**config.mk**
```make
export PLATFORM = ihp-sg13g2
export DESIGN_NAME = host_cmd_parser
export DESIGN_NICKNAME = d
export VERILOG_FILES = /design/src/rtl/host_cmd_parser.sv
export SDC_FILE = /design/constraint.sdc
export NUM_CORES = 1
export LEC_CHECK = 0
export BUFFER_PORTS_ARGS = -buffer_cell sg13g2_buf_2
export CAP_MARGIN = 10
export CORE_MARGIN = 18
export CORE_UTILIZATION = 51
export CTS_CLUSTER_DIAMETER = 50
export DETAILED_ROUTE_END_ITERATION = 10
export PLACE_DENSITY = 0.79
export SLEW_MARGIN = 20
export SYNTH_ARGS = -nofsm -noshare
export SYNTH_HDL_FRONTEND = slang
export SYNTH_SLANG_ARGS = --single-unit
export TNS_END_PERCENT = 100
```
**constraint.sdc**
```tcl
create_clock -name clk_host -period 3.9 [get_ports clk_host]
set_input_delay 0.39 -clock clk_host [delete_from_list [all_inputs] [get_ports clk_host]]
set_output_delay 0.39 -clock clk_host [all_outputs]
set_load 0.05 [all_outputs]
```
**src/rtl/host_cmd_parser.sv**
```systemverilog
// Host command parser: frames the 16-bit host word stream into command headers and a payload stream, checks the 32-bit payload sum.
// Define HOST_PARSER_TIMEOUT_EN to abort packets that stall mid-frame for timeout_cycles idle cycles.
module host_cmd_parser #(
  parameter int host_width     = 16,
  parameter int timeout_cycles = 65535
) (
  input  logic                  clk_host,
  input  logic                  reset_n,
  input  logic                  in_valid,
  output logic                  in_ready,
  input  logic [host_width-1:0] in_data,
  output logic                  cmd_valid,
  output logic [7:0]            cmd_dest,
  output logic [7:0]            cmd_code,
  output logic [23:0]           cmd_length,
  output logic                  pay_valid,
  input  logic                  pay_ready,
  output logic [host_width-1:0] pay_data,
  output logic                  cmd_done,
  output logic                  cmd_checksum_ok,
  output logic                  cmd_abort,
  output logic [7:0]            err_count,
  output logic [2:0]            dbg_state
);
  localparam logic [7:0] CMD_FIFO_WRITE   = 8'h01;
  localparam logic [7:0] AUD_FIFO_WRITE   = 8'h02;
  localparam logic [7:0] SELECT_CLOCK     = 8'h10;
  localparam logic [7:0] UPDATE_BLOCKING  = 8'h11;
  localparam logic [7:0] AUD_FIFO_READ    = 8'h12;

  typedef enum logic [2:0] {
    S_DEST, S_CMD, S_LEN_HI, S_LEN_LO, S_DATA, S_CSUM_HI, S_CSUM_LO
  } state_t;

  state_t                state, state_nxt;
  logic [7:0]            hdr_dest, hdr_code, len_hi;
  logic [host_width-1:0] csum_hi;
  logic [23:0]           pay_cnt, code_len, hdr_len;
  logic [31:0]           sum;
  logic                  framed, done_pend, accept, last_word, timeout_hit, err_inc, code_framed, csum_match;

  // Code decode; unlisted codes (including the reset/status group) are simple with no payload.
  always_comb begin
    code_framed = 1'b0;
    code_len    = '0;
    case (in_data[7:0])
      CMD_FIFO_WRITE, AUD_FIFO_WRITE: code_framed = 1'b1;
      SELECT_CLOCK, UPDATE_BLOCKING:  code_len = 24'd1;
      AUD_FIFO_READ:                  code_len = 24'd2;
      default:                        code_len = '0;
    endcase
  end

  assign hdr_len    = {len_hi, in_data[15:0]};
  assign last_word  = (pay_cnt == cmd_length - 24'd1);
  assign csum_match = ({csum_hi, in_data} == sum);
  assign err_inc    = timeout_hit || ((state == S_CSUM_LO) && in_valid && !csum_match);
  assign dbg_state  = state;

  always_ff @(posedge clk_host or negedge reset_n) begin
    if (!reset_n) state <= S_DEST;
    else          state <= state_nxt;
  end

  // Valid/ready: a word moves when in_valid & in_ready; in DATA the payload port passes straight through.
  always_comb begin
    state_nxt = state;
    in_ready  = 1'b1;
    pay_valid = 1'b0;
    pay_data  = '0;
    accept    = in_valid;
    case (state)
      S_DEST:   if (in_valid) state_nxt = S_CMD;
      S_CMD: begin
        if (in_valid) begin
          if (code_framed)          state_nxt = S_LEN_HI;
          else if (code_len == '0)  state_nxt = S_DEST;
          else                      state_nxt = S_DATA;
        end
      end
      S_LEN_HI: if (in_valid) state_nxt = S_LEN_LO;
      S_LEN_LO: if (in_valid) state_nxt = (hdr_len == '0) ? S_CSUM_HI : S_DATA;
      S_DATA: begin
        in_ready  = pay_ready;
        pay_valid = in_valid;
        pay_data  = in_data;
        accept    = in_valid && pay_ready;
        if (accept && last_word) state_nxt = framed ? S_CSUM_HI : S_DEST;
      end
      S_CSUM_HI: if (in_valid) state_nxt = S_CSUM_LO;
      S_CSUM_LO: if (in_valid) state_nxt = S_DEST;
      default:   state_nxt = S_DEST;
    endcase
    if (timeout_hit) state_nxt = S_DEST;
  end

  always_ff @(posedge clk_host or negedge reset_n) begin
    if (!reset_n) begin
      hdr_dest <= '0; hdr_code <= '0; len_hi <= '0; csum_hi <= '0;
      pay_cnt <= '0; sum <= '0; framed <= 1'b0; done_pend <= 1'b0;
      cmd_valid <= 1'b0; cmd_dest <= '0; cmd_code <= '0; cmd_length <= '0;
      cmd_done <= 1'b0; cmd_checksum_ok <= 1'b0; cmd_abort <= 1'b0; err_count <= '0;
    end else begin
      cmd_valid <= 1'b0;
      cmd_done  <= 1'b0;
      cmd_abort <= timeout_hit;
      done_pend <= 1'b0;
      // Zero-length simple commands finish one cycle after their cmd_valid.
      if (done_pend) begin
        cmd_done        <= 1'b1;
        cmd_checksum_ok <= 1'b1;
      end
      if (err_inc && err_count != 8'hFF) err_count <= err_count + 8'd1;
      case (state)
        S_DEST: begin
          sum     <= '0;
          pay_cnt <= '0;
          if (accept) hdr_dest <= in_data[7:0];
        end
        S_CMD: if (accept) begin
          hdr_code <= in_data[7:0];
          framed   <= code_framed;
          if (!code_framed) begin
            cmd_valid  <= 1'b1;
            cmd_dest   <= hdr_dest;
            cmd_code   <= in_data[7:0];
            cmd_length <= code_len;
            done_pend  <= (code_len == '0);
          end
        end
        S_LEN_HI: if (accept) len_hi <= in_data[7:0];
        S_LEN_LO: if (accept) begin
          cmd_valid  <= 1'b1;
          cmd_dest   <= hdr_dest;
          cmd_code   <= hdr_code;
          cmd_length <= hdr_len;
        end
        S_DATA: if (accept) begin
          sum     <= sum + 32'(in_data);
          pay_cnt <= pay_cnt + 24'd1;
          if (last_word && !framed) begin
            cmd_done        <= 1'b1;
            cmd_checksum_ok <= 1'b1;
          end
        end
        S_CSUM_HI: if (accept) csum_hi <= in_data;
        S_CSUM_LO: if (accept) begin
          cmd_done        <= 1'b1;
          cmd_checksum_ok <= csum_match;
        end
        default: ;
      endcase
    end
  end

`ifdef HOST_PARSER_TIMEOUT_EN
  logic [15:0] idle_cnt;

  // Only cycles with no word offered count; a payload stall with in_valid high is not idle.
  assign timeout_hit = (state != S_DEST) && !in_valid && (idle_cnt == 16'(timeout_cycles - 1));

  always_ff @(posedge clk_host or negedge reset_n) begin
    if (!reset_n)                                   idle_cnt <= '0;
    else if (state == S_DEST || accept || timeout_hit) idle_cnt <= '0;
    else if (!in_valid)                             idle_cnt <= idle_cnt + 16'd1;
  end
`else
  // No idle counter in this build; the expression is constant false for any legal timeout_cycles.
  assign timeout_hit = (timeout_cycles < 0);
`endif
endmodule

```
After elaboration in Yosys (flattened, before gate mapping). Index checks and enable logic that the tools add are counted.

Output and inout port bits: 73. Logic and storage cells: 118. Bits in registers: 152. Bits of input ports: 20.

Muxes and demuxes: 51. Reduce and logical (&&, ||, !) cells: 22. Equality and inequality tests: 25. Add/sub/neg operators: 4.

Operators with widths (count): 2-to-1 mux 24 bit (4); one-hot mux 24 bit (2 select lines) (2); one-hot mux 32 bit (2 select lines) (1); logical NOT 24 bit (2); 2-to-1 mux 8 bit (6); adder 32 x 16 -> 32 bit (1); equality test 32 bit (1); 2-to-1 mux 32 bit (1); one-hot mux 8 bit (2 select lines) (2); 2-to-1 mux 3 bit (10); adder 24 x 1 -> 24 bit (second input constant) (1); equality test 24 bit (1); equality test 8 x 5 -> 1 bit (second input constant) (3); subtractor 24 x 1 -> 24 bit (second input constant) (1); inequality test 2 bit (second input constant) (11); one-hot mux 3 bit (7 select lines) (1); 2-to-1 mux 1 bit (19); 2-to-1 mux 16 bit (1); AND reduction 2 bit (5); equality test 3 bit (second input constant) (3); adder 8 x 1 -> 8 bit (second input constant) (1); equality test 8 x 1 -> 1 bit (second input constant) (1); equality test 8 x 2 -> 1 bit (second input constant) (1); inequality test 8 bit (second input constant) (1); 11 further kinds (22).

Logic depth before layout (Yosys ltp). Gate-level depths: netlist of the first run.

Depth in word-level cells: 8. Depth in mapped cells: 12. Gate-level depth less buffers: 8.

Worst setup path before layout of the first run. Ideal clock, no wire load.

Kind: input -> register. From: input in_data[0]. To: register sum[23]. Buffers on the path: 3. Data arrival time: 1787 ps. Library setup time: 122 ps. Cell stages on the path: 11. Setup slack: 1991 ps. Required time: 3778 ps. Path through: buf_2 > a22oi_1 > o21ai_1 > and4_1 > buf_4 > a221oi_1 > nor3_2 > a21oi_2 > buf_4 > nor3_1 > mux2_1.

Word-level cells in the longest chain between the ends: 3.

Ends and longest elaborated chain: start: declaration (RTL line 11) `input logic [host_width-1:0] in_data,`; adder 32 x 16 -> 32 bit (RTL line 139) `sum <= sum + 32'(in_data);`; 2-to-1 mux 32 bit (RTL line 138) `S_DATA: if (accept) begin`; one-hot mux 32 bit (2 select lines) (RTL line 114) `case (state)`; end signal: assignment (RTL line 139); end: declaration (RTL line 39) `logic [31:0] sum;`.

Every way passes these cells. The select of a mux whose other input is x is not followed. A chain may end at the register's enable or synchronous reset.

Final worst setup path of the first run.
From: register cmd_length[2]. To: register state[0] (netlist: dbg_state[0]).

Word-level cells in the longest chain between the ends: 5.

Ends and longest elaborated chain: start: declaration (RTL line 15) `output logic [23:0] cmd_length,`; start signal: assignment (RTL line 127) `cmd_length <= code_len;`; start signal: assignment (RTL line 136) `cmd_length <= hdr_len;`; subtractor 24 x 1 -> 24 bit (RTL line 55) `assign last_word = (pay_cnt == cmd_length - 24'd1);`; equality test 24 bit (RTL line 55); logical AND 1 bit (RTL line 88) `if (accept && last_word) state_nxt = framed ? S_CSUM_HI : S_DEST;`; inequality test 2 bit (no line); AND reduction 7 bit (no line); end signal: assignment (RTL line 62) `else state <= state_nxt;`; end: declaration (RTL line 35) `state_t state, state_nxt;`.

Every way passes these cells.

==> out/results.ini, run 1 <==
[sta]
fin_crit_ns=2.24
tns_ns=0
slew_headroom_pct=69.1
slew_violations=0
hold-worst-slack_ns=0.236
period_share_pct=57.5
worstMarginPinSlew_ns=0.775
fmax_mhz=446
fin_skew_ns=0.0108
rsz0062_at_grt=no
drv_fanout=1
setup_viol=0
finalHoldViolCount=0

[place]
dp.cells=1124
numPortBuffers=91
hpwl_um=26900
gp_congestion=0.483

[critical_path]
r2r_setup_slack_ns=1.66
criticalPathCategory=flop to flop
crit_path_end_kind=flop
crit_required_ns=4.12
critPathLaunch=cmd_length[2]
endpoint=dbg_state[0]
r2r-end=dbg_state[0]
reg2reg_from=cmd_length[2]
arrival_ns=2.47
worstSetupStartpointType=flop
crit_path_max_fanout=7
reg2regPathDepth=8

[final_layout]
num_antenna_cells=0
fin_nets=1195
finalNonFillerCells=1181
area_growth_pct=13.4
fin_util_pct=58.7
layout-drive-gt1-share_pct=12.4

[floorplan]
start_util_pct=51.7
die_x_um=216
tap_cells=0
num_rows=47
ios=93
coreArea_um2=31800
die_h_um=216
dieArea_um2=46500

[clock_tree]
cts-htree-levels=5
clockBufferDepth=3
cts_resized=0
cts_tree=built
cts_hold_buf=0
cts_sinks=152
cts_setup_buffers=0
cts_buffers=49
clk_pin_slew_ns=0.02
clock-root-buffer=buf_8
clk_latency_ns=0.37

[detailed_routing]
firstDrtPassIters=5
wl_per_cell_um=29.8
route.detailed.drc=0
drt-total-wl_um=35200
vias=7989
vias_per_cell=6.76
ant_nets=0
drt_iter0_markers=641

[synthesis]
syn_avg_cell_area_um2=15.8
yosysWarningCount=1
syn-cell-area_um2=16500
syn_nets=1063
synth_cell_types=33
synthCells=1043
ys_ff_latch=152
yosysSeqAreaShare_pct=45.2

[power]
power_mw=6.70
p_leak_nw=945
p_per_area_nw_per_um2=359
ir_worst_vdd_mv=3.76

[global_route]
antenna_found_initial=0
grt_util_metal2_pct=26.4
overflow=0
grt_usage_pct=10.0
metal3_usage_pct=14.7
use_metal4_pct=0.294
grt.busiest_layer=Metal2
grt_max_degree=17
grt_pass1_vias=7683
grt_pass1_wl_um=54300

[run]
cap_violations=0

[status]
violations=fanout limit
outcome=finished, violations left

[min_path]
hold_class=input port to flop

cells in the mapped netlist (all sizes together):
master	count	area share [%]
a21o	18	1.4
a21oi	39	2.2
a221oi	10	0.88
a22oi	30	2.0
and2	42	2.3
and3	10	0.77
and4	8	0.71
buf	99	5.0
dfrbpq	152	45
inv	64	2.1
mux2	59	6.5
nand2	86	3.8
nand2b	7	0.39
nand3	32	1.8
nand3b	7	0.54
nand4	31	2.1
nor2	82	3.6
nor2b	13	0.72
nor3	28	1.6
nor4	26	1.9
o21ai	76	4.2
or2	13	0.72
or3	14	1.1
or4	14	1.2
tielo	1	0.044
xnor2	46	4.1
xor2	36	3.2
final cells by class:
cell class              count  area (um^2)
inverters                  64          348
clock inverters             8         43.5
repair buffers            180         1470
fillers                  1613        13100
tie cells                   1         7.26
flip-flops and latches    152         7450
multi-input cells         727         7840
clock buffers              49         1500
state kept, by name, indices dropped and copies added (netlist names), 3 cells and up:
name	flops
len_hi	8
err_count	8
csum_hi	16
sum	32
hdr_dest	8
cmd_dest	8
pay_cnt	24
dbg_state	3
cmd_length	24
cmd_code	8
hdr_code	8
kinds of logic (layout without fill, tap and decap cells):
kind of cell / count (synthesis) / count (layout) / share of synthesized area, %
AO/OA/AOI/OAI: 173 / 173 / 10.7
XOR/XNOR: 82 / 82 / 7.23
buffers and inverters: 163 / 301 / 7.09
flip-flops: 152 / 152 / 45.2
multiplexers: 59 / 59 / 6.50
other: 1 / 1 / 0.0441
AND/OR/NAND/NOR: 413 / 413 / 23.2
through the flow:
| step | area [um^2] | setup slack (ns) |
|---|---|---|
| finish | 18700 | 1.66 |
| global route | 18700 | 1.40 |
| CTS | 18700 | 1.66 |
| detailed placement | 17100 | 1.47 |
| global placement | 17100 | 1.56 |
| floorplan | 16500 | 1.99 |
routing by layer:
| metal | routed length, um | vias up |
|---|---|---|
| Metal5 | 63 | - |
| Metal1 | - | 3958 |
| Metal2 | 18200 | 3730 |
| Metal4 | 2040 | 8 |
| Metal3 | 14900 | 293 |
critical path, cell delays in order, from the launching register on:
cell      delay (ns)
dfrbpq_1        0.24
or4_1           0.31
nor4_2          0.35
nand4_1         0.42
nor4_1          0.27
o21ai_1         0.13
nand2b_1        0.08
nand3_1         0.14
a221oi_1        0.16
how the worst min path moves through the flow:
stage           startpoint  slack (ns)     endpoint  cells after the start
6_report        in_data[0]        0.24       sum[0]                      3
5_1_grt         in_data[0]        0.24       sum[0]                      3
4_1_cts         in_data[0]        0.22       sum[0]                      3
3_5_place_dp   cmd_code[5]        0.28  cmd_code[5]                      2
3_3_place_gp   cmd_code[6]        0.27  cmd_code[6]                      2
2_1_floorplan  hdr_dest[3]        0.26  hdr_dest[3]                      2
where the power goes:
| part | internal (mW) | switching (mW) |
|---|---|---|
| clock | 1.22 | 0.543 |
| combinational | 0.753 | 1.23 |
| sequential | 2.70 | 0.248 |
| total | 4.67 | 2.02 |
cells in the final DEF (no fill, tap or decap):
cell	Yosys	routed
a21o_1	18	18
a21oi_1	37	37
a21oi_2	2	2
a221oi_1	10	10
a22oi_1	30	30
and2_1	42	42
and3_1	10	10
and4_1	8	8
buf_1	78	89
buf_16	0	16
buf_2	13	91
buf_8	2	33
dfrbpq_1	152	152
inv_1	64	72
mux2_1	59	59
nand2_1	86	86
nand2b_1	7	7
nand3_1	32	32
nand3b_1	7	7
nand4_1	31	31
nor2_1	82	82
nor2b_1	13	13
nor3_1	26	26
nor3_2	2	2
nor4_1	23	23
nor4_2	3	3
o21ai_1	76	76
or2_1	13	13
or3_1	14	14
or4_1	14	14
tielo	1	1
xnor2_1	46	46
xor2_1	36	36
(Power assumes the default switching activity.)
==> run 2, diff against run 1 <==
==> constraint.sdc (replaced) <==
create_clock -name clk_host -period 2.3 [get_ports clk_host]
set_input_delay 0.23 -clock clk_host [delete_from_list [all_inputs] [get_ports clk_host]]
set_output_delay 0.23 -clock clk_host [all_outputs]
set_load 0.05 [all_outputs]
==> out/results.ini, run 2 (same netlist as run 1, synthesis figures left out) <==
[power]
power_frac_seq_pct=43.6
clkPwrFrac_pct=26.1
switching_power_mw=3.47
p_per_area_nw_per_um2=611
power.internal_mw=7.97
combPwrFrac_pct=30.2
ir_worst_vdd_mv=9.21
p_sw_share_pct=30.3
p_leak_nw=940
power_mw=11.4

[final_layout]
postLayoutCellArea_um2=18700
area_growth_pct=13.7
num_antenna_cells=0
final_common_cell=dfrbpq_1
final_cell_mix=dfrbpq_1 (152), buf_2 (95), buf_1 (89), nand2_1 (86), nor2_1 (82)
finalNonFillerCells=1186
layout-drive-gt1-share_pct=12.8
reg.largest.list=sum (32), cmd_length (24), pay_cnt (24)
top_register=sum
fin_nets=1200
largest_register_ffs=32

[floorplan]
start_util_pct=51.7
dieArea_um2=46500
ios=93
tap_cells=0
num_rows=47
die_x_um=216
coreArea_um2=31800
die_h_um=216

[critical_path]
crit_required_ns=2.07
criticalPathCategory=flop to output pin
worstSetupStartpointType=flop
crit_path_end_kind=output pin
arrival_ns=1.97
crit_path_max_fanout=8

[detailed_routing]
route.detailed.drc=0
metal4WireLength_um=2580
firstDrtPassIters=5
drt-total-wl_um=36000
vias_per_cell=6.87
ant_nets=0
route.layer.metal2.wl_um=18300
drt_iter0_markers=513
wl_metal3_um=15100
wl_per_cell_um=30.4
vias=8147

[sta]
fin_crit_ns=2.20
rsz0062_at_grt=no
setup_viol=0
setup_ws_ns=0.100
worstMarginPinSlew_ns=0.452
finalHoldViolCount=0
slew_headroom_pct=82.0
slew_violations=0
fmax_mhz=455
drv_fanout=1
period_share_pct=95.6
tns_ns=0
fin_skew_ns=0.0100

[clock_tree]
cts-htree-levels=5
cts_buffers=49
cts_resized=0
clockBufferDepth=3
clk_latency_ns=0.37
cts_sinks=152
clk_pin_slew_ns=0.03
cts_tree=built
clock-root-buffer=buf_8

[place]
gp_congestion=0.496
dp_slack_ns=0.175
numPortBuffers=91
hpwl_um=27100
post_dp_cell_area_um2=17100
dp.cells=1126

[global_route]
overflow=0
grt_pass1_wl_um=54500
grt_max_degree=17
grt_pass1_vias=7811
grt_usage_pct=10.1
antenna_found_initial=0

[status]
outcome=finished, violations left
violations=fanout limit

[run]
cap_violations=0

[min_path]
hold_class=input port to flop

-- run 2: cell count changes in the layout (fill, tap and decap cells not counted) --
| cell | before | now |
|---|---|---|
| buf_2 | 91 | 95 |
| buf_4 | 0 | 1 |
-- run 2: final timing paths --
kind	cells after the start	startpoint	slack (ns)	end
max	7	dbg_state[2]	0.10	pay_data[1]
min	2	in_data[1]	0.10	csum_hi[1]
max reg2reg	8	cmd_length[2]	0.21	dbg_state[0]
min reg2reg	2	cmd_code[7]	0.28	cmd_code[7]
max in group asynchronous	4	reset_n	1.42	sum[14]
min in group asynchronous	1	reset_n	0.12	hdr_dest[3]
-- run 2: power groups by stage --
stage / registers, mW / logic [mW] / clock network, mW
6_report: 4.99 / 3.46 / 2.99
5_1_grt: 5.05 / 3.73 / 3.13
4_1_cts: 4.99 / 3.39 / 3.01
3_5_place_dp: 5.01 / 3.35 / 0
3_3_place_gp: 4.99 / 3.26 / 0
2_1_floorplan: 5.36 / 2.09 / 0
-- run 2: layout make-up --
class	count	area, um^2
tie cells	1	7.26
clock inverters	8	43.5
multi-input cells	727	7840
flip-flops and latches	152	7450
fillers	1634	13100
clock buffers	49	1500
inverters	64	348
repair buffers	185	1520
-- run 2: per-layer routing --
metal	part of all wire [%]	up-vias	track usage [%]
Metal5	0.0083	-	0
Metal3	42	354	15.1
Metal4	7.1	2	0.987
Metal2	51	3823	25.8
Metal1	-	3968	-
-- run 2: worst max-delay path, cell delays in order, from the launching register on --
cell,delay [ns]
dfrbpq_1,0.18
buf_1,0.19
buf_1,0.22
and2_1,0.24
buf_1,0.19
buf_1,0.21
and2_1,0.19
buf_2,0.17
-- run 2: stage by stage --
step	hold slack, ns	util [%]
final	0.104	58.8
after global routing	0.0914	58.8
after CTS	0.0936	58.8
after detailed placement	0.275	53.9
after global placement	0.273	53.9
after floorplan	0.262	-
-- run 2: what timing repair did --
action	CTS	global route
hold buffers	0	0
setup endpoints to repair	0	3
setup buffers	0	3
